[src/rtl/exu_lpwbck_pkg.sv]
// Long-pipe writeback shared definitions.
// Sizes, tag/data types and the RUN/DRAIN state encoding.
package exu_lpwbck_pkg;

    localparam int E203_OITF_DEPTH  = 2;
    localparam int E203_ITAG_WIDTH  = 1;
    localparam int E203_RFIDX_WIDTH = 5;
    localparam int E203_PC_SIZE     = 32;
    localparam int E203_XLEN        = 32;

    localparam logic E203_LPWBCK_ST_RUN   = 1'b0;
    localparam logic E203_LPWBCK_ST_DRAIN = 1'b1;

    typedef logic [E203_ITAG_WIDTH-1:0]  itag_t;
    typedef logic [E203_RFIDX_WIDTH-1:0] rfidx_t;
    typedef logic [E203_PC_SIZE-1:0]     pc_t;
    typedef logic [E203_XLEN-1:0]        xlen_t;

    typedef enum logic {
        ST_RUN   = E203_LPWBCK_ST_RUN,
        ST_DRAIN = E203_LPWBCK_ST_DRAIN
    } lpwbck_st_e;

endpackage

[src/rtl/exu_lpwbck_if.sv]
// Long-pipe writeback handshake bundle.
// LSU/FPU completion inputs, regfile write and exception outputs.
interface exu_lpwbck_if;
    import exu_lpwbck_pkg::*;

    logic   lsu_wbck_i_valid;
    logic   lsu_wbck_i_ready;
    itag_t  lsu_wbck_i_itag;
    xlen_t  lsu_wbck_i_wdat;
    logic   lsu_wbck_i_err;

    logic   fpu_wbck_i_valid;
    logic   fpu_wbck_i_ready;
    itag_t  fpu_wbck_i_itag;
    xlen_t  fpu_wbck_i_wdat;
    logic   fpu_wbck_i_err;

    logic   rf_wbck_o_valid;
    logic   rf_wbck_o_ready;
    xlen_t  rf_wbck_o_wdat;
    rfidx_t rf_wbck_o_rdidx;
    logic   rf_wbck_o_rdfpu;

    logic   excp_o_valid;
    logic   excp_o_ready;
    pc_t    excp_o_pc;

    modport slave (
        input  lsu_wbck_i_valid, lsu_wbck_i_itag,
        input  lsu_wbck_i_wdat, lsu_wbck_i_err,
        output lsu_wbck_i_ready,
        input  fpu_wbck_i_valid, fpu_wbck_i_itag,
        input  fpu_wbck_i_wdat, fpu_wbck_i_err,
        output fpu_wbck_i_ready,
        output rf_wbck_o_valid, rf_wbck_o_wdat,
        output rf_wbck_o_rdidx, rf_wbck_o_rdfpu,
        input  rf_wbck_o_ready,
        output excp_o_valid, excp_o_pc,
        input  excp_o_ready
    );

    modport master (
        output lsu_wbck_i_valid, lsu_wbck_i_itag,
        output lsu_wbck_i_wdat, lsu_wbck_i_err,
        input  lsu_wbck_i_ready,
        output fpu_wbck_i_valid, fpu_wbck_i_itag,
        output fpu_wbck_i_wdat, fpu_wbck_i_err,
        input  fpu_wbck_i_ready,
        input  rf_wbck_o_valid, rf_wbck_o_wdat,
        input  rf_wbck_o_rdidx, rf_wbck_o_rdfpu,
        output rf_wbck_o_ready,
        input  excp_o_valid, excp_o_pc,
        output excp_o_ready
    );

endinterface

[src/rtl/exu_lpwbck_rbuf.sv]
// Result buffer: one slot per ITAG holding vld/err/wdat.
// Two set ports (LSU, FPU), one clear port, one read port.
module exu_lpwbck_rbuf
    import exu_lpwbck_pkg::*;
(
    input  logic  clk,
    input  logic  rst,
    input  logic  set_a,
    input  itag_t set_a_idx,
    input  logic  set_a_err,
    input  xlen_t set_a_wdat,
    input  logic  set_b,
    input  itag_t set_b_idx,
    input  logic  set_b_err,
    input  xlen_t set_b_wdat,
    input  logic  clr,
    input  itag_t clr_idx,
    input  itag_t rd_idx,
    output logic [E203_OITF_DEPTH-1:0] vld,
    output logic  rd_vld,
    output logic  rd_err,
    output xlen_t rd_wdat
);

    logic [E203_OITF_DEPTH-1:0] vld_nxt;
    logic  err_q  [E203_OITF_DEPTH];
    xlen_t wdat_q [E203_OITF_DEPTH];

    // Set and clear never target the same slot: a slot is
    // only accepted into while its vld is low.
    always_comb begin
        vld_nxt = vld;
        if (clr)
            vld_nxt[clr_idx] = 1'b0;
        if (set_a)
            vld_nxt[set_a_idx] = 1'b1;
        if (set_b)
            vld_nxt[set_b_idx] = 1'b1;
    end

    always_ff @(posedge clk or posedge rst) begin
        if (rst)
            vld <= '0;
        else
            vld <= vld_nxt;
    end

    // Payload is qualified by vld, so it carries no reset.
    always_ff @(posedge clk) begin
        if (set_a) begin
            err_q[set_a_idx]  <= set_a_err;
            wdat_q[set_a_idx] <= set_a_wdat;
        end
        if (set_b) begin
            err_q[set_b_idx]  <= set_b_err;
            wdat_q[set_b_idx] <= set_b_wdat;
        end
    end

    assign rd_vld  = vld[rd_idx];
    assign rd_err  = err_q[rd_idx];
    assign rd_wdat = wdat_q[rd_idx];

endmodule

[src/rtl/exu_lpwbck.sv]
// Long-pipe writeback: reorders LSU/FPU completions to OITF order.
// Ports: clk/rst, wb (completions, rf write, exception), oitf_* head.
module exu_lpwbck
    import exu_lpwbck_pkg::*;
(
    input  logic   clk,
    input  logic   rst,
    exu_lpwbck_if.slave wb,
    input  logic   oitf_empty,
    input  itag_t  oitf_ret_ptr,
    input  rfidx_t oitf_ret_rdidx,
    input  logic   oitf_ret_rdwen,
    input  logic   oitf_ret_rdfpu,
    input  pc_t    oitf_ret_pc,
    output logic   oitf_ret_ena
);

    logic [E203_OITF_DEPTH-1:0] vld;
    logic       same_tag;
    logic       lsu_acc;
    logic       fpu_acc;
    logic       head_vld;
    logic       head_err;
    xlen_t      head_wdat;
    logic       head_rdy;
    logic       rf_vld;
    logic       ex_vld;
    logic       ret;
    lpwbck_st_e st_q;
    lpwbck_st_e st_d;

    // LSU wins when both sources target the same slot.
    assign same_tag = wb.lsu_wbck_i_valid
                    & wb.fpu_wbck_i_valid
                    & (wb.lsu_wbck_i_itag == wb.fpu_wbck_i_itag);

    assign wb.lsu_wbck_i_ready = ~vld[wb.lsu_wbck_i_itag];
    assign wb.fpu_wbck_i_ready = ~vld[wb.fpu_wbck_i_itag]
                               & ~same_tag;

    assign lsu_acc = wb.lsu_wbck_i_valid & wb.lsu_wbck_i_ready;
    assign fpu_acc = wb.fpu_wbck_i_valid & wb.fpu_wbck_i_ready;

    exu_lpwbck_rbuf u_rbuf (
        .clk        (clk),
        .rst        (rst),
        .set_a      (lsu_acc),
        .set_a_idx  (wb.lsu_wbck_i_itag),
        .set_a_err  (wb.lsu_wbck_i_err),
        .set_a_wdat (wb.lsu_wbck_i_wdat),
        .set_b      (fpu_acc),
        .set_b_idx  (wb.fpu_wbck_i_itag),
        .set_b_err  (wb.fpu_wbck_i_err),
        .set_b_wdat (wb.fpu_wbck_i_wdat),
        .clr        (ret),
        .clr_idx    (oitf_ret_ptr),
        .rd_idx     (oitf_ret_ptr),
        .vld        (vld),
        .rd_vld     (head_vld),
        .rd_err     (head_err),
        .rd_wdat    (head_wdat)
    );

    assign head_rdy = head_vld & ~oitf_empty;

    always_ff @(posedge clk or posedge rst) begin
        if (rst)
            st_q <= ST_RUN;
        else
            st_q <= st_d;
    end

    // After an exception is taken, everything still in the
    // OITF belongs to the flushed stream and retires silently.
    always_comb begin
        st_d   = st_q;
        rf_vld = 1'b0;
        ex_vld = 1'b0;
        ret    = 1'b0;
        unique case (st_q)
            ST_RUN: begin
                if (head_rdy) begin
                    if (head_err) begin
                        ex_vld = 1'b1;
                        ret    = wb.excp_o_ready;
                        if (wb.excp_o_ready)
                            st_d = ST_DRAIN;
                    end else if (oitf_ret_rdwen) begin
                        rf_vld = 1'b1;
                        ret    = wb.rf_wbck_o_ready;
                    end else begin
                        ret = 1'b1;
                    end
                end
            end
            ST_DRAIN: begin
                ret = head_rdy;
                if (oitf_empty)
                    st_d = ST_RUN;
            end
        endcase
    end

    assign oitf_ret_ena       = ret;
    assign wb.rf_wbck_o_valid = rf_vld;
    assign wb.rf_wbck_o_wdat  = head_wdat;
    assign wb.rf_wbck_o_rdidx = oitf_ret_rdidx;
    assign wb.rf_wbck_o_rdfpu = oitf_ret_rdfpu;
    assign wb.excp_o_valid    = ex_vld;
    assign wb.excp_o_pc       = oitf_ret_pc;

endmodule

[src/flat_wrapper.sv]
// flat-port wrapper written by rule: the top's interface ports become plain ports
module exu_lpwbck_flat import exu_lpwbck_pkg::*;
  (clk, rst, oitf_empty, oitf_ret_ptr, oitf_ret_rdidx, oitf_ret_rdwen, oitf_ret_rdfpu, oitf_ret_pc, oitf_ret_ena, wb_lsu_wbck_i_valid, wb_lsu_wbck_i_itag, wb_lsu_wbck_i_wdat, wb_lsu_wbck_i_err, wb_lsu_wbck_i_ready, wb_fpu_wbck_i_valid, wb_fpu_wbck_i_itag, wb_fpu_wbck_i_wdat, wb_fpu_wbck_i_err, wb_fpu_wbck_i_ready, wb_rf_wbck_o_valid, wb_rf_wbck_o_wdat, wb_rf_wbck_o_rdidx, wb_rf_wbck_o_rdfpu, wb_rf_wbck_o_ready, wb_excp_o_valid, wb_excp_o_pc, wb_excp_o_ready);
  exu_lpwbck_if wb_i ();
  input  logic clk;
  input  logic rst;
  input  logic oitf_empty;
  input  itag_t oitf_ret_ptr;
  input  rfidx_t oitf_ret_rdidx;
  input  logic oitf_ret_rdwen;
  input  logic oitf_ret_rdfpu;
  input  pc_t oitf_ret_pc;
  output logic oitf_ret_ena;
  input wire logic [$bits(wb_i.lsu_wbck_i_valid)-1:0] wb_lsu_wbck_i_valid;
  input wire logic [$bits(wb_i.lsu_wbck_i_itag)-1:0] wb_lsu_wbck_i_itag;
  input wire logic [$bits(wb_i.lsu_wbck_i_wdat)-1:0] wb_lsu_wbck_i_wdat;
  input wire logic [$bits(wb_i.lsu_wbck_i_err)-1:0] wb_lsu_wbck_i_err;
  output wire logic [$bits(wb_i.lsu_wbck_i_ready)-1:0] wb_lsu_wbck_i_ready;
  input wire logic [$bits(wb_i.fpu_wbck_i_valid)-1:0] wb_fpu_wbck_i_valid;
  input wire logic [$bits(wb_i.fpu_wbck_i_itag)-1:0] wb_fpu_wbck_i_itag;
  input wire logic [$bits(wb_i.fpu_wbck_i_wdat)-1:0] wb_fpu_wbck_i_wdat;
  input wire logic [$bits(wb_i.fpu_wbck_i_err)-1:0] wb_fpu_wbck_i_err;
  output wire logic [$bits(wb_i.fpu_wbck_i_ready)-1:0] wb_fpu_wbck_i_ready;
  output wire logic [$bits(wb_i.rf_wbck_o_valid)-1:0] wb_rf_wbck_o_valid;
  output wire logic [$bits(wb_i.rf_wbck_o_wdat)-1:0] wb_rf_wbck_o_wdat;
  output wire logic [$bits(wb_i.rf_wbck_o_rdidx)-1:0] wb_rf_wbck_o_rdidx;
  output wire logic [$bits(wb_i.rf_wbck_o_rdfpu)-1:0] wb_rf_wbck_o_rdfpu;
  input wire logic [$bits(wb_i.rf_wbck_o_ready)-1:0] wb_rf_wbck_o_ready;
  output wire logic [$bits(wb_i.excp_o_valid)-1:0] wb_excp_o_valid;
  output wire logic [$bits(wb_i.excp_o_pc)-1:0] wb_excp_o_pc;
  input wire logic [$bits(wb_i.excp_o_ready)-1:0] wb_excp_o_ready;
  assign wb_i.lsu_wbck_i_valid = wb_lsu_wbck_i_valid;
  assign wb_i.lsu_wbck_i_itag = wb_lsu_wbck_i_itag;
  assign wb_i.lsu_wbck_i_wdat = wb_lsu_wbck_i_wdat;
  assign wb_i.lsu_wbck_i_err = wb_lsu_wbck_i_err;
  assign wb_lsu_wbck_i_ready = wb_i.lsu_wbck_i_ready;
  assign wb_i.fpu_wbck_i_valid = wb_fpu_wbck_i_valid;
  assign wb_i.fpu_wbck_i_itag = wb_fpu_wbck_i_itag;
  assign wb_i.fpu_wbck_i_wdat = wb_fpu_wbck_i_wdat;
  assign wb_i.fpu_wbck_i_err = wb_fpu_wbck_i_err;
  assign wb_fpu_wbck_i_ready = wb_i.fpu_wbck_i_ready;
  assign wb_rf_wbck_o_valid = wb_i.rf_wbck_o_valid;
  assign wb_rf_wbck_o_wdat = wb_i.rf_wbck_o_wdat;
  assign wb_rf_wbck_o_rdidx = wb_i.rf_wbck_o_rdidx;
  assign wb_rf_wbck_o_rdfpu = wb_i.rf_wbck_o_rdfpu;
  assign wb_i.rf_wbck_o_ready = wb_rf_wbck_o_ready;
  assign wb_excp_o_valid = wb_i.excp_o_valid;
  assign wb_excp_o_pc = wb_i.excp_o_pc;
  assign wb_i.excp_o_ready = wb_excp_o_ready;
  exu_lpwbck u_core (.clk(clk), .rst(rst), .wb(wb_i), .oitf_empty(oitf_empty), .oitf_ret_ptr(oitf_ret_ptr), .oitf_ret_rdidx(oitf_ret_rdidx), .oitf_ret_rdwen(oitf_ret_rdwen), .oitf_ret_rdfpu(oitf_ret_rdfpu), .oitf_ret_pc(oitf_ret_pc), .oitf_ret_ena(oitf_ret_ena));
endmodule
[config.mk]
export PLATFORM = ihp-sg13g2
export DESIGN_NAME = exu_lpwbck_flat
export DESIGN_NICKNAME = d
export VERILOG_FILES = /design/src/rtl/exu_lpwbck_pkg.sv /design/src/rtl/exu_lpwbck_if.sv /design/src/rtl/exu_lpwbck_rbuf.sv /design/src/rtl/exu_lpwbck.sv /design/src/flat_wrapper.sv
export SDC_FILE = /design/constraint.sdc
export NUM_CORES = 1
export LEC_CHECK = 0
export ABC_AREA = 1
export BUFFER_PORTS_ARGS = -buffer_cell sg13g2_buf_2
export CAP_MARGIN = 20
export CORE_MARGIN = 18
export CORE_UTILIZATION = 34
export CTS_BUF_LIST = sg13g2_buf_8
export DETAILED_ROUTE_END_ITERATION = 8
export PLACE_DENSITY_LB_ADDON = 0.05
export SLEW_MARGIN = 25
export SYNTH_ARGS = -nofsm -noshare
export SYNTH_HDL_FRONTEND = slang
export SYNTH_SLANG_ARGS = --single-unit
[constraint.sdc]
create_clock -name clk -period 2.3 [get_ports clk]
set_input_delay 0.46 -clock clk [delete_from_list [all_inputs] [get_ports clk]]
set_output_delay 0.46 -clock clk [all_outputs]
set_load 0.005 [all_outputs]
==> flow_summary.json, run 1 <==
{
  "drv_fanout": 1,
  "routed_wl_um": 20400,
  "n_antenna_cell": 0,
  "required_ns": 1.84,
  "seq_power_share_pct": 53.7,
  "p_sw_share_pct": 25.0,
  "grt_max_degree": 17,
  "hold_path_end": "u_core.u_rbuf.wdat_q[1][15]$_DFFE_PP_",
  "synthSimpleGateAreaFrac_pct": 40.9,
  "synth.distinct_cells": 26,
  "post-route-period-util_pct": 75.5,
  "ant_nets": 0,
  "cts_max_level": 4,
  "finalWorstSetupSlack_ns": 0.564,
  "power_switching_uw": 1200,
  "grt-ovfl-total": 0,
  "timing.rr.end": "u_core.u_rbuf.wdat_q[0][3]$_DFFE_PP_",
  "drc": 0,
  "synth_top_area_share_pct": 37.9,
  "start_util_pct": 34.8,
  "yosys.area.top_type": "dfrbpq_1",
  "p_clk_share_pct": 19.1,
  "metal3_length_um": 9000,
  "max_freq_mhz": 576,
  "final_common_cell": "buf_2",
  "violations": "max-fanout violations",
  "yosys-top-cells-area": "dfrbpq_1 (38%), nand2_1 (8.9%), nor3_2 (7.5%)",
  "critical_path.endpoint_type": "primary output",
  "drive_gt1_share_pct": 34.2,
  "synth_mux_area_share_pct": 6.50,
  "dpl.hpwl_um": 16500,
  "cp_slowest_cell": "buf_2",
  "nets": 883,
  "std_cell_rows": 42,
  "wl_per_cell_um": 26.2,
  "combPwrFrac_pct": 27.3,
  "hold_start": "u_core.u_rbuf.wdat_q[1][15]$_DFFE_PP_",
  "gp_congestion": 0.514,
  "io_pins": 190,
  "cts_tree": "built",
  "holdWs_ns": 0.295,
  "synth_xor_area_share_pct": 0.163,
  "min_period_ns": 1.74,
  "final_cells": 777,
  "dpl.cell_count": 749,
  "setup_tns_ns": 0,
  "die_h_um": 198,
  "nWellTaps": 0,
  "die_w_um": 198,
  "crit_type": "in -> out",
  "netlist_area_um2": 8930,
  "synth_warnings": 1,
  "grt_pass1_vias": 4558,
  "finalSetupViolCount": 0,
  "max_stage_delay_ns": 0.22,
  "wl_metal4_um": 297,
  "clock-sinks": 69,
  "hp-class": "reg -> reg",
  "p_total_uw": 4810,
  "synth_compound_area_share_pct": 0.203,
  "synth_comb_area_leader": "simple AND/OR/NAND/NOR gates",
  "dieArea_um2": 39200,
  "layout_common_cells": "buf_2 (122), nand2_1 (109), nand3_1 (69), dfrbpq_1 (69), tiehi (66)",
  "grt_use_total_pct": 7.13,
  "slew_headroom_pct": 83.7,
  "drt-metal2-wl_um": 11100,
  "cts-resized-gates": 0,
  "grt_pass1_wl_um": 31300,
  "worstPathArrival_ns": 1.28,
  "cts_buffer_depth": 2,
  "tightest_slew_ns": 0.408,
  "critical-path-top-delay-family": "buffers and inverters",
  "internal_power_uw": 3610,
  "drv_slew": 0,
  "whs_path_depth": 2,
  "crit_chain": "buf_2, buf_1, buf_2, mux2_1, buf_2",
  "p_per_area_nw_per_um2": 467,
  "dr.pass1.iters": 4,
  "cts_buffers": 17,
  "cts-root-buf": "buf_8",
  "cts_setup_buffers": 0,
  "dp_worst_setup_slack_ns": 0.482,
  "clk_latency_ns": 0.23,
  "synth-seq-cells": 69,
  "crit_top_cell": "buf_2",
  "rr_startpoint": "u_core.u_rbuf.vld[0]$_DFF_PP0_",
  "start_kind": "primary input",
  "rsz0062_at_grt": "no",
  "ir_drop_mv": 8.87,
  "coreArea_um2": 25700,
  "area_delta_synth_final_pct": 15.4,
  "hold_viol": 0,
  "crit_fanout": 8,
  "netlist_instances": 593,
  "vias": 4088,
  "port_buffers": 113,
  "leakage_uw": 1.00,
  "drt_first_iter_violations": 160,
  "rrSetupSlack_ns": 0.89,
  "drv_cap": 0,
  "synth_area_per_cell_um2": 15.1,
  "via_per_inst": 5.26,
  "ys_seq_area_share_pct": 37.9,
  "cts_hold_buf": 0,
  "status": "finished with violations",
  "path_buf_inv": 4,
  "cts.clk_slew.worst_paths_ns": 0.03,
  "finClkSkew_ns": 0.00343,
  "reg2reg_depth": 9,
  "antenna_found_initial": 0
}
-- synth_stat cells --
| master | instances |
|---|---|
| nand2_1 | 109 |
| nand3_1 | 69 |
| mux2_1 | 32 |
| inv_16 | 1 |
| nand4_1 | 2 |
| buf_16 | 6 |
| nor2b_1 | 27 |
| inv_2 | 3 |
| nor2b_2 | 40 |
| dfrbpq_1 | 69 |
| a21oi_1 | 1 |
| buf_4 | 10 |
| nor3_1 | 27 |
| buf_8 | 8 |
| inv_1 | 38 |
| nand2b_1 | 1 |
| or2_1 | 2 |
| buf_1 | 49 |
| nand2_2 | 42 |
| buf_2 | 6 |
| o21ai_1 | 1 |
| and2_1 | 3 |
| nor2_1 | 4 |
| tiehi | 1 |
| xnor2_1 | 1 |
| nor3_2 | 41 |
-- worst max path at each step --
stage,from,end,slack (ns),cells after the start
final,oitf_ret_ptr,wb_rf_wbck_o_wdat[3],0.56,5
after floorplan,oitf_ret_ptr,wb_rf_wbck_o_wdat[0],0.86,3
after detailed placement,wb_fpu_wbck_i_itag,u_core.u_rbuf.wdat_q[0][3]$_DFFE_PP_,0.48,9
after global placement,wb_fpu_wbck_i_itag,u_core.u_rbuf.wdat_q[0][4]$_DFFE_PP_,0.52,9
after global routing,oitf_ret_ptr,wb_rf_wbck_o_wdat[5],0.50,5
after CTS,oitf_ret_ptr,wb_rf_wbck_o_wdat[3],0.55,5
-- final cells by class --
cell class,count,area [um2]
clock inverter,11,59.9
sequential,69,3380
tie,66,479
clock buffer,17,401
fill,1703,15400
timing repair buffer,170,1460
multi-input combinational,402,4260
inverter,42,263
-- worst reg2reg max path, stage by stage (launching register included) --
cell	delay, ns
dfrbpq_1	0.20
inv_1	0.04
nand2_1	0.06
nand2_2	0.05
nand3_1	0.35
buf_2	0.22
buf_2	0.15
nor3_1	0.11
nor2b_1	0.06
nand2_1	0.03
-- per-stage QoR --
step	area (um2)	util [%]
2_1_floorplan	9400	-
3_5_place_dp	9840	38.3
5_1_grt	10300	40.1
4_1_cts	10300	40.1
6_report	10300	40.1
3_3_place_gp	9840	38.3
-- kinds of logic after synthesis --
family	after synthesis
multiplexers	32
buffers and inverters	121
other	1
AND/OR/NAND/NOR	367
AO/OA/AOI/OAI	2
XOR/XNOR	1
flip-flops	69
-- power by group through the flow --
stage / registers (uW) / clock network, uW / logic [uW]
2_1_floorplan: 2520 / 0 / 991
3_3_place_gp: 2610 / 0 / 1320
3_5_place_dp: 2610 / 0 / 1340
4_1_cts: 2590 / 949 / 1350
5_1_grt: 2630 / 1010 / 1480
6_report: 2580 / 918 / 1310
-- registers in the layout, summed over array words and instances, names as in the netlist --
| name | cells |
|---|---|
| u_core.u_rbuf.vld | 2 |
| u_core.u_rbuf.wdat_q | 64 |
| u_core.st_q | 1 |
| u_core.u_rbuf.err_q | 2 |
-- metal layers --
metal / share of wire [%] / GRT usage, % / vias to the layer above
Metal3: 44 / 11.7 / 61
Metal4: 1.5 / 0.418 / 5
Metal1: - / - / 2209
Metal5: 0.064 / 0 / -
Metal2: 54 / 17.0 / 1813
(Power assumes the default switching activity.)
==> inputs of run 2 (changes only) <==
--- a/config.mk
+++ b/config.mk
@@ -5,7 +5,7 @@
 export SDC_FILE = /design/constraint.sdc
 export NUM_CORES = 1
 export LEC_CHECK = 0
-export ABC_AREA = 1
+export ABC_AREA = 0
 export BUFFER_PORTS_ARGS = -buffer_cell sg13g2_buf_2
 export CAP_MARGIN = 20
 export CORE_MARGIN = 18
==> constraint.sdc (replaced) <==
create_clock -name clk -period 1.6 [get_ports clk]
set_input_delay 0.32 -clock clk [delete_from_list [all_inputs] [get_ports clk]]
set_output_delay 0.32 -clock clk [all_outputs]
set_load 0.005 [all_outputs]
==> run 2 against run 1 <==
Effect of this change: the run still ends with max-fanout violations unresolved; wire length shrank 26%; register-to-register slack lost 0.38 ns; count of clock-buffer cells in the layout is the same; utilization grew 1.0 points; flip-flop and latch count is the same; via count shrank 34%; synthesized cell count shrank 44%; sequential share of layout area grew 4.8 points; clock power grew 41%; largest cell class is now registers.
==> flow_summary.json, run 2 <==
{
  "clock-sinks": 69,
  "netlist_instances": 332,
  "cts_buffer_depth": 2,
  "synth_area_per_cell_um2": 22.7,
  "synth.distinct_cells": 26,
  "drc": 0,
  "drv_fanout": 1,
  "synth_most_common_cell": "mux2_1",
  "antenna_found_initial": 0,
  "cp_slowest_cell": "buf_2",
  "min_period_ns": 1.33,
  "synth-seq-cells": 69,
  "clk_latency_ns": 0.23,
  "nWellTaps": 0,
  "grt_pass1_vias": 3134,
  "metal3_length_um": 7120,
  "crit_fanout": 8,
  "leakage_uw": 0.849,
  "finClkSkew_ns": 0.00162,
  "drv_cap": 0,
  "status": "finished with violations",
  "grt-ovfl-total": 0,
  "cts-resized-gates": 0,
  "drv_slew": 0,
  "cts_buffers": 17,
  "setup_tns_ns": 0,
  "p_per_area_nw_per_um2": 787,
  "fill_cells": 1409,
  "ir_drop_mv": 4.21,
  "die_h_um": 185,
  "area_delta_synth_final_pct": 19.4,
  "dominantRegCellSynth": "dfrbpq_1",
  "critical-path-top-delay-family": "buffers and inverters",
  "port_buffers": 113,
  "ys_seq_area_share_pct": 44.9,
  "crit_chain": "buf_2, buf_2, buf_2, mux2_1, buf_2",
  "yosys-top-cells-area": "dfrbpq_1 (45%), mux2_1 (39%), buf_1 (4.0%)",
  "gp_congestion": 0.511,
  "max_freq_mhz": 754,
  "dieArea_um2": 34200,
  "dr.pass1.iters": 4,
  "cts-root-buf": "buf_8",
  "dp_worst_setup_slack_ns": 0.220,
  "max_stage_delay_ns": 0.19,
  "layout_common_cells": "mux2_1 (162), buf_2 (124), dfrbpq_1 (69)",
  "drt_first_iter_violations": 99,
  "start_util_pct": 34.4,
  "tightest_slew_ns": 0.279,
  "routed_wl_um": 15100,
  "wl_metal4_um": 131,
  "via_per_inst": 5.34,
  "std_cell_rows": 39,
  "nets": 612,
  "die_w_um": 185,
  "start_kind": "primary input",
  "largest_register": "u_core.u_rbuf.wdat_q",
  "cts_tree": "built",
  "post-route-period-util_pct": 82.9,
  "io_pins": 190,
  "cts_setup_buffers": 0,
  "yosys.area.top_type": "dfrbpq_1",
  "ant_nets": 0,
  "grt_max_degree": 17,
  "violations": "max-fanout violations",
  "coreArea_um2": 21900,
  "critical_path.endpoint_type": "primary output",
  "top_regs": "u_core.u_rbuf.wdat_q: 64 flops, u_core.u_rbuf.err_q: 2 flops, u_core.u_rbuf.vld: 2 flops",
  "required_ns": 1.28,
  "hp-class": "in -> reg",
  "netlist_area_um2": 7530,
  "hold_viol": 0,
  "cts_max_level": 4,
  "n_antenna_cell": 0,
  "path_buf_inv": 4,
  "rsz0062_at_grt": "no",
  "finalSetupViolCount": 0,
  "synth_common_cells": "mux2_1 (162), dfrbpq_1 (69), buf_1 (41)",
  "largest_reg_flops": 64,
  "drt-metal2-wl_um": 7850,
  "crit_type": "in -> out",
  "synth_top_area_share_pct": 44.9,
  "crit_top_cell": "buf_2",
  "drive_gt1_share_pct": 30.4,
  "slew_headroom_pct": 88.9,
  "cts.clk_slew.worst_paths_ns": 0.03,
  "worstPathArrival_ns": 1.01,
  "cts_hold_buf": 0,
  "dpl.hpwl_um": 12000,
  "grt_pass1_wl_um": 22300,
  "vias": 2700,
  "wl_per_cell_um": 29.8,
  "final_common_cell": "mux2_1",
  "grt_use_total_pct": 6.08,
  "synth_warnings": 1,
  "finalWorstSetupSlack_ns": 0.274
}
==> run 2: cell count changes in the layout (fill, tap and decap cells not counted), moves of 4 or more <==
cell,delta
buf_1,-39
buf_8,+4
inv_1,-34
mux2_1,+130
nand2_1,-104
nand2_2,-42
nand3_1,-68
nor2b_1,-24
nor2b_2,-39
nor3_1,-25
nor3_2,-41
==> run 2: worst paths after layout <==
path	from	to	slack [ns]	depth (start not counted)
hold / removal	wb_fpu_wbck_i_wdat[17]	u_core.u_rbuf.wdat_q[0][17]$_DFFE_PP_	0.29	2
min in group asynchronous	rst	u_core.st_q$_DFF_PP0_	0.34	2
setup reg to reg	u_core.u_rbuf.vld[0]$_DFF_PP0_	u_core.u_rbuf.wdat_q[0][1]$_DFFE_PP_	0.51	5
hold reg to reg	u_core.u_rbuf.vld[0]$_DFF_PP0_	u_core.u_rbuf.vld[0]$_DFF_PP0_	0.35	2
max in group asynchronous	rst	u_core.u_rbuf.vld[1]$_DFF_PP0_	1.24	2
setup / recovery	oitf_ret_ptr	wb_rf_wbck_o_wdat[19]	0.27	5
==> run 2: report_power, final <==
group          switching (uW)  internal (uW)
clock network             497            792
logic                     622           1380
registers                 291           3490
total                    1410           5670
==> run 2: final cells by class <==
cell class | count | area (um2) | share of cell area [%]
clock buffers | 17 | 401 | 4.46
inverters | 4 | 21.8 | 0.242
flip-flops and latches | 69 | 3380 | 37.6
repair buffers | 140 | 1330 | 14.8
multi-input cells | 199 | 3320 | 36.9
tie cells | 66 | 479 | 5.33
clock inverters | 11 | 59.9 | 0.666
==> run 2: cells by family (layout without fill, tap and decap cells) <==
group	after synthesis	in the layout	share of synthesized area, %
other	1	66	0.0964
AOI/OAI and AO/OA	10	10	1.30
and+or+nand+nor	24	24	2.96
DFF	69	69	44.9
buffers and inverters	63	172	10.9
muxes	165	165	39.8
==> run 2: layer usage <==
layer,share of wire [%],global-route usage (%)
Metal3,47,10.6
Metal2,52,13.9
Metal5,0,0
Metal4,0.87,0.172
==> run 2: through the flow <==
stage | area [um2] | hold WS, ns | instances | utilization, % | total power [uW]
5_1_grt | 8990 | 0.263 | 506 | 41.1 | 7470
3_5_place_dp | 8530 | 0.351 | 478 | 39.0 | 5850
4_1_cts | 8990 | 0.270 | 506 | 41.1 | 7180
3_3_place_gp | 8530 | 0.354 | 478 | 39.0 | 5840
6_report | 8990 | 0.290 | 506 | 41.1 | 7080
2_1_floorplan | 8000 | 0.317 | 397 | - | 5220
==> inputs of run 3 (changes only) <==
==> constraint.sdc (replaced) <==
create_clock -name clk -period 1.1 [get_ports clk]
set_input_delay 0.22 -clock clk [delete_from_list [all_inputs] [get_ports clk]]
set_output_delay 0.22 -clock clk [all_outputs]
set_load 0.005 [all_outputs]
==> run 3 against run 2 <==
Effect of this change: the run ends with max-fanout violations, negative setup slack unresolved; largest power group unchanged; clock power increased by 46%; largest cell class unchanged; register-to-register slack got worse by 0.46 ns; combinational power increased by 55%.
==> flow_summary.json, run 3 (same netlist as run 2, synthesis figures left out) <==
{
  "status": "finished with violations",
  "violations": "max-fanout violations, negative setup slack",
  "cts_max_level": 4,
  "rsz0062_at_grt": "yes",
  "dr.pass1.iters": 3,
  "required_ns": 0.88,
  "grt_pass1_wl_um": 22900,
  "combPwrFrac_pct": 29.8,
  "largest_reg_flops": 64,
  "antenna_found_initial": 0,
  "p_total_uw": 10500,
  "seq_power_share_pct": 52.3,
  "crit_fanout": 3,
  "reg2reg_depth": 5,
  "grt_use_total_pct": 6.13,
  "whs_path_depth": 2,
  "clock-sinks": 69,
  "coreArea_um2": 21900,
  "area_delta_synth_final_pct": 25.7,
  "drive_gt1_share_pct": 32.5,
  "cts.clk_slew.worst_paths_ns": 0.03,
  "die_h_um": 185,
  "dpl.cell_count": 490,
  "drv_cap": 0,
  "nWellTaps": 0,
  "max_stage_delay_ns": 0.18,
  "cts_buffers": 17,
  "final_common_cell": "mux2_1",
  "finClkSkew_ns": 0.00196,
  "start_kind": "register",
  "die_w_um": 185,
  "wl_per_cell_um": 28.9,
  "dieArea_um2": 34200,
  "max_freq_mhz": 879,
  "leakage_uw": 0.842,
  "gp_congestion": 0.504,
  "start_util_pct": 34.4,
  "min_period_ns": 1.14,
  "routed_wl_um": 15200,
  "p_per_area_nw_per_um2": 1110,
  "drc": 0,
  "cts-root-buf": "buf_8",
  "n_antenna_cell": 0,
  "post-route-period-util_pct": 103,
  "tightest_slew_ns": 0.159,
  "hp-class": "in -> reg",
  "ir_drop_mv": 13.6,
  "cts_tree": "built",
  "nets": 632,
  "drv_fanout": 1,
  "drv_slew": 0,
  "io_pins": 190,
  "critical_path.endpoint_type": "primary output",
  "largest_register": "u_core.u_rbuf.wdat_q",
  "internal_power_uw": 8400,
  "vias": 2711,
  "crit_chain": "mux2_2, o21ai_1, buf_1, and2_1, buf_2",
  "dpl.hpwl_um": 12000,
  "drt_first_iter_violations": 99,
  "final_cells": 526,
  "p_clk_share_pct": 17.9,
  "clk_latency_ns": 0.22,
  "power_switching_uw": 2100,
  "top_regs": "u_core.u_rbuf.wdat_q: 64 flops, u_core.u_rbuf.err_q: 2 flops, u_core.u_rbuf.vld: 2 flops",
  "holdWs_ns": 0.195,
  "p_sw_share_pct": 20.0,
  "crit_type": "reg -> out",
  "via_per_inst": 5.15,
  "grt_pass1_vias": 3255,
  "cts_buffer_depth": 2,
  "finalSetupViolCount": 3,
  "cp_slowest_cell": "dfrbpq_2",
  "port_buffers": 113,
  "hold_viol": 0,
  "grt-ovfl-total": 0,
  "ant_nets": 0,
  "worstPathArrival_ns": 0.92,
  "layout_common_cells": "mux2_1 (161), buf_2 (117), dfrbpq_1 (68)",
  "grt_max_degree": 17,
  "finalWorstSetupSlack_ns": -0.0379,
  "std_cell_rows": 39,
  "slew_headroom_pct": 93.7
}
## run 3: cell count changes in the layout (fill, tap and decap cells not counted), sizes merged
| cell | change |
|---|---|
| buf | +20 |
## run 3: worst paths after layout
path | start | end | slack [ns]
worst min-delay path | wb_fpu_wbck_i_wdat[20] | u_core.u_rbuf.wdat_q[0][20]$_DFFE_PP_ | 0.19
max in group asynchronous | rst | u_core.u_rbuf.vld[0]$_DFF_PP0_ | 0.84
worst min register to register | u_core.u_rbuf.vld[0]$_DFF_PP0_ | u_core.u_rbuf.vld[0]$_DFF_PP0_ | 0.35
min in group asynchronous | rst | u_core.st_q$_DFF_PP0_ | 0.24
worst max-delay path | u_core.u_rbuf.err_q[1]$_DFFE_PP_ | oitf_ret_ena | -0.04
worst max register to register | u_core.u_rbuf.vld[1]$_DFF_PP0_ | u_core.u_rbuf.wdat_q[1][0]$_DFFE_PP_ | 0.05
## run 3: per-stage QoR
stage	cell area [um2]	TNS [ns]	util, %	worst slack (ns)
global route	9460	-0.751	43.3	-0.131
floorplan	8000	0	-	0.106
CTS	9380	-0.00975	42.9	-0.00629
finish	9460	-0.0739	43.3	-0.0379
detailed placement	8840	-3.45	40.4	-0.112
global placement	8840	-2.81	40.4	-0.0760
## run 3: per-layer routing
metal	GRT usage (%)	share of wire, %	up-vias	wire length, um
Metal1	-	-	1509	-
Metal2	14.5	54	1176	8190
Metal3	10.3	46	26	6930
Metal4	0.172	0.57	0	86
Metal5	0	0	-	0
## run 3: worst max-delay path, delay by kind of cell (launching register included)
family                 cells  cell delay [ns]
AO/OA/AOI/OAI              1             0.12
flip-flops                 1             0.18
buffers and inverters      2             0.16
multiplexers               1             0.15
AND/OR/NAND/NOR            1             0.08
## run 3: power groups by stage
stage / logic (uW) / clock network (uW) / registers (uW)
finish: 3120 / 1880 / 5490
global route: 3450 / 2040 / 5600
CTS: 3160 / 1940 / 5510
detailed placement: 3050 / 0 / 5540
global placement: 3020 / 0 / 5520
floorplan: 2220 / 0 / 5370
## run 3: repair_timing
item	CTS	global route
setup buffers	8	3
pin swaps	2	2
gates resized for setup	6	7
endpoints found under the setup margin	3	65
hold buffers	0	0
## run 3: final cells by class
cell class / count / area (um2)
clock buffer: 17 / 401
clock inverter: 11 / 59.9
fill: 1321 / 12400
inverter: 4 / 23.6
multi-input combinational: 199 / 3350
sequential: 69 / 3380
tie: 66 / 479
timing repair buffer: 160 / 1770
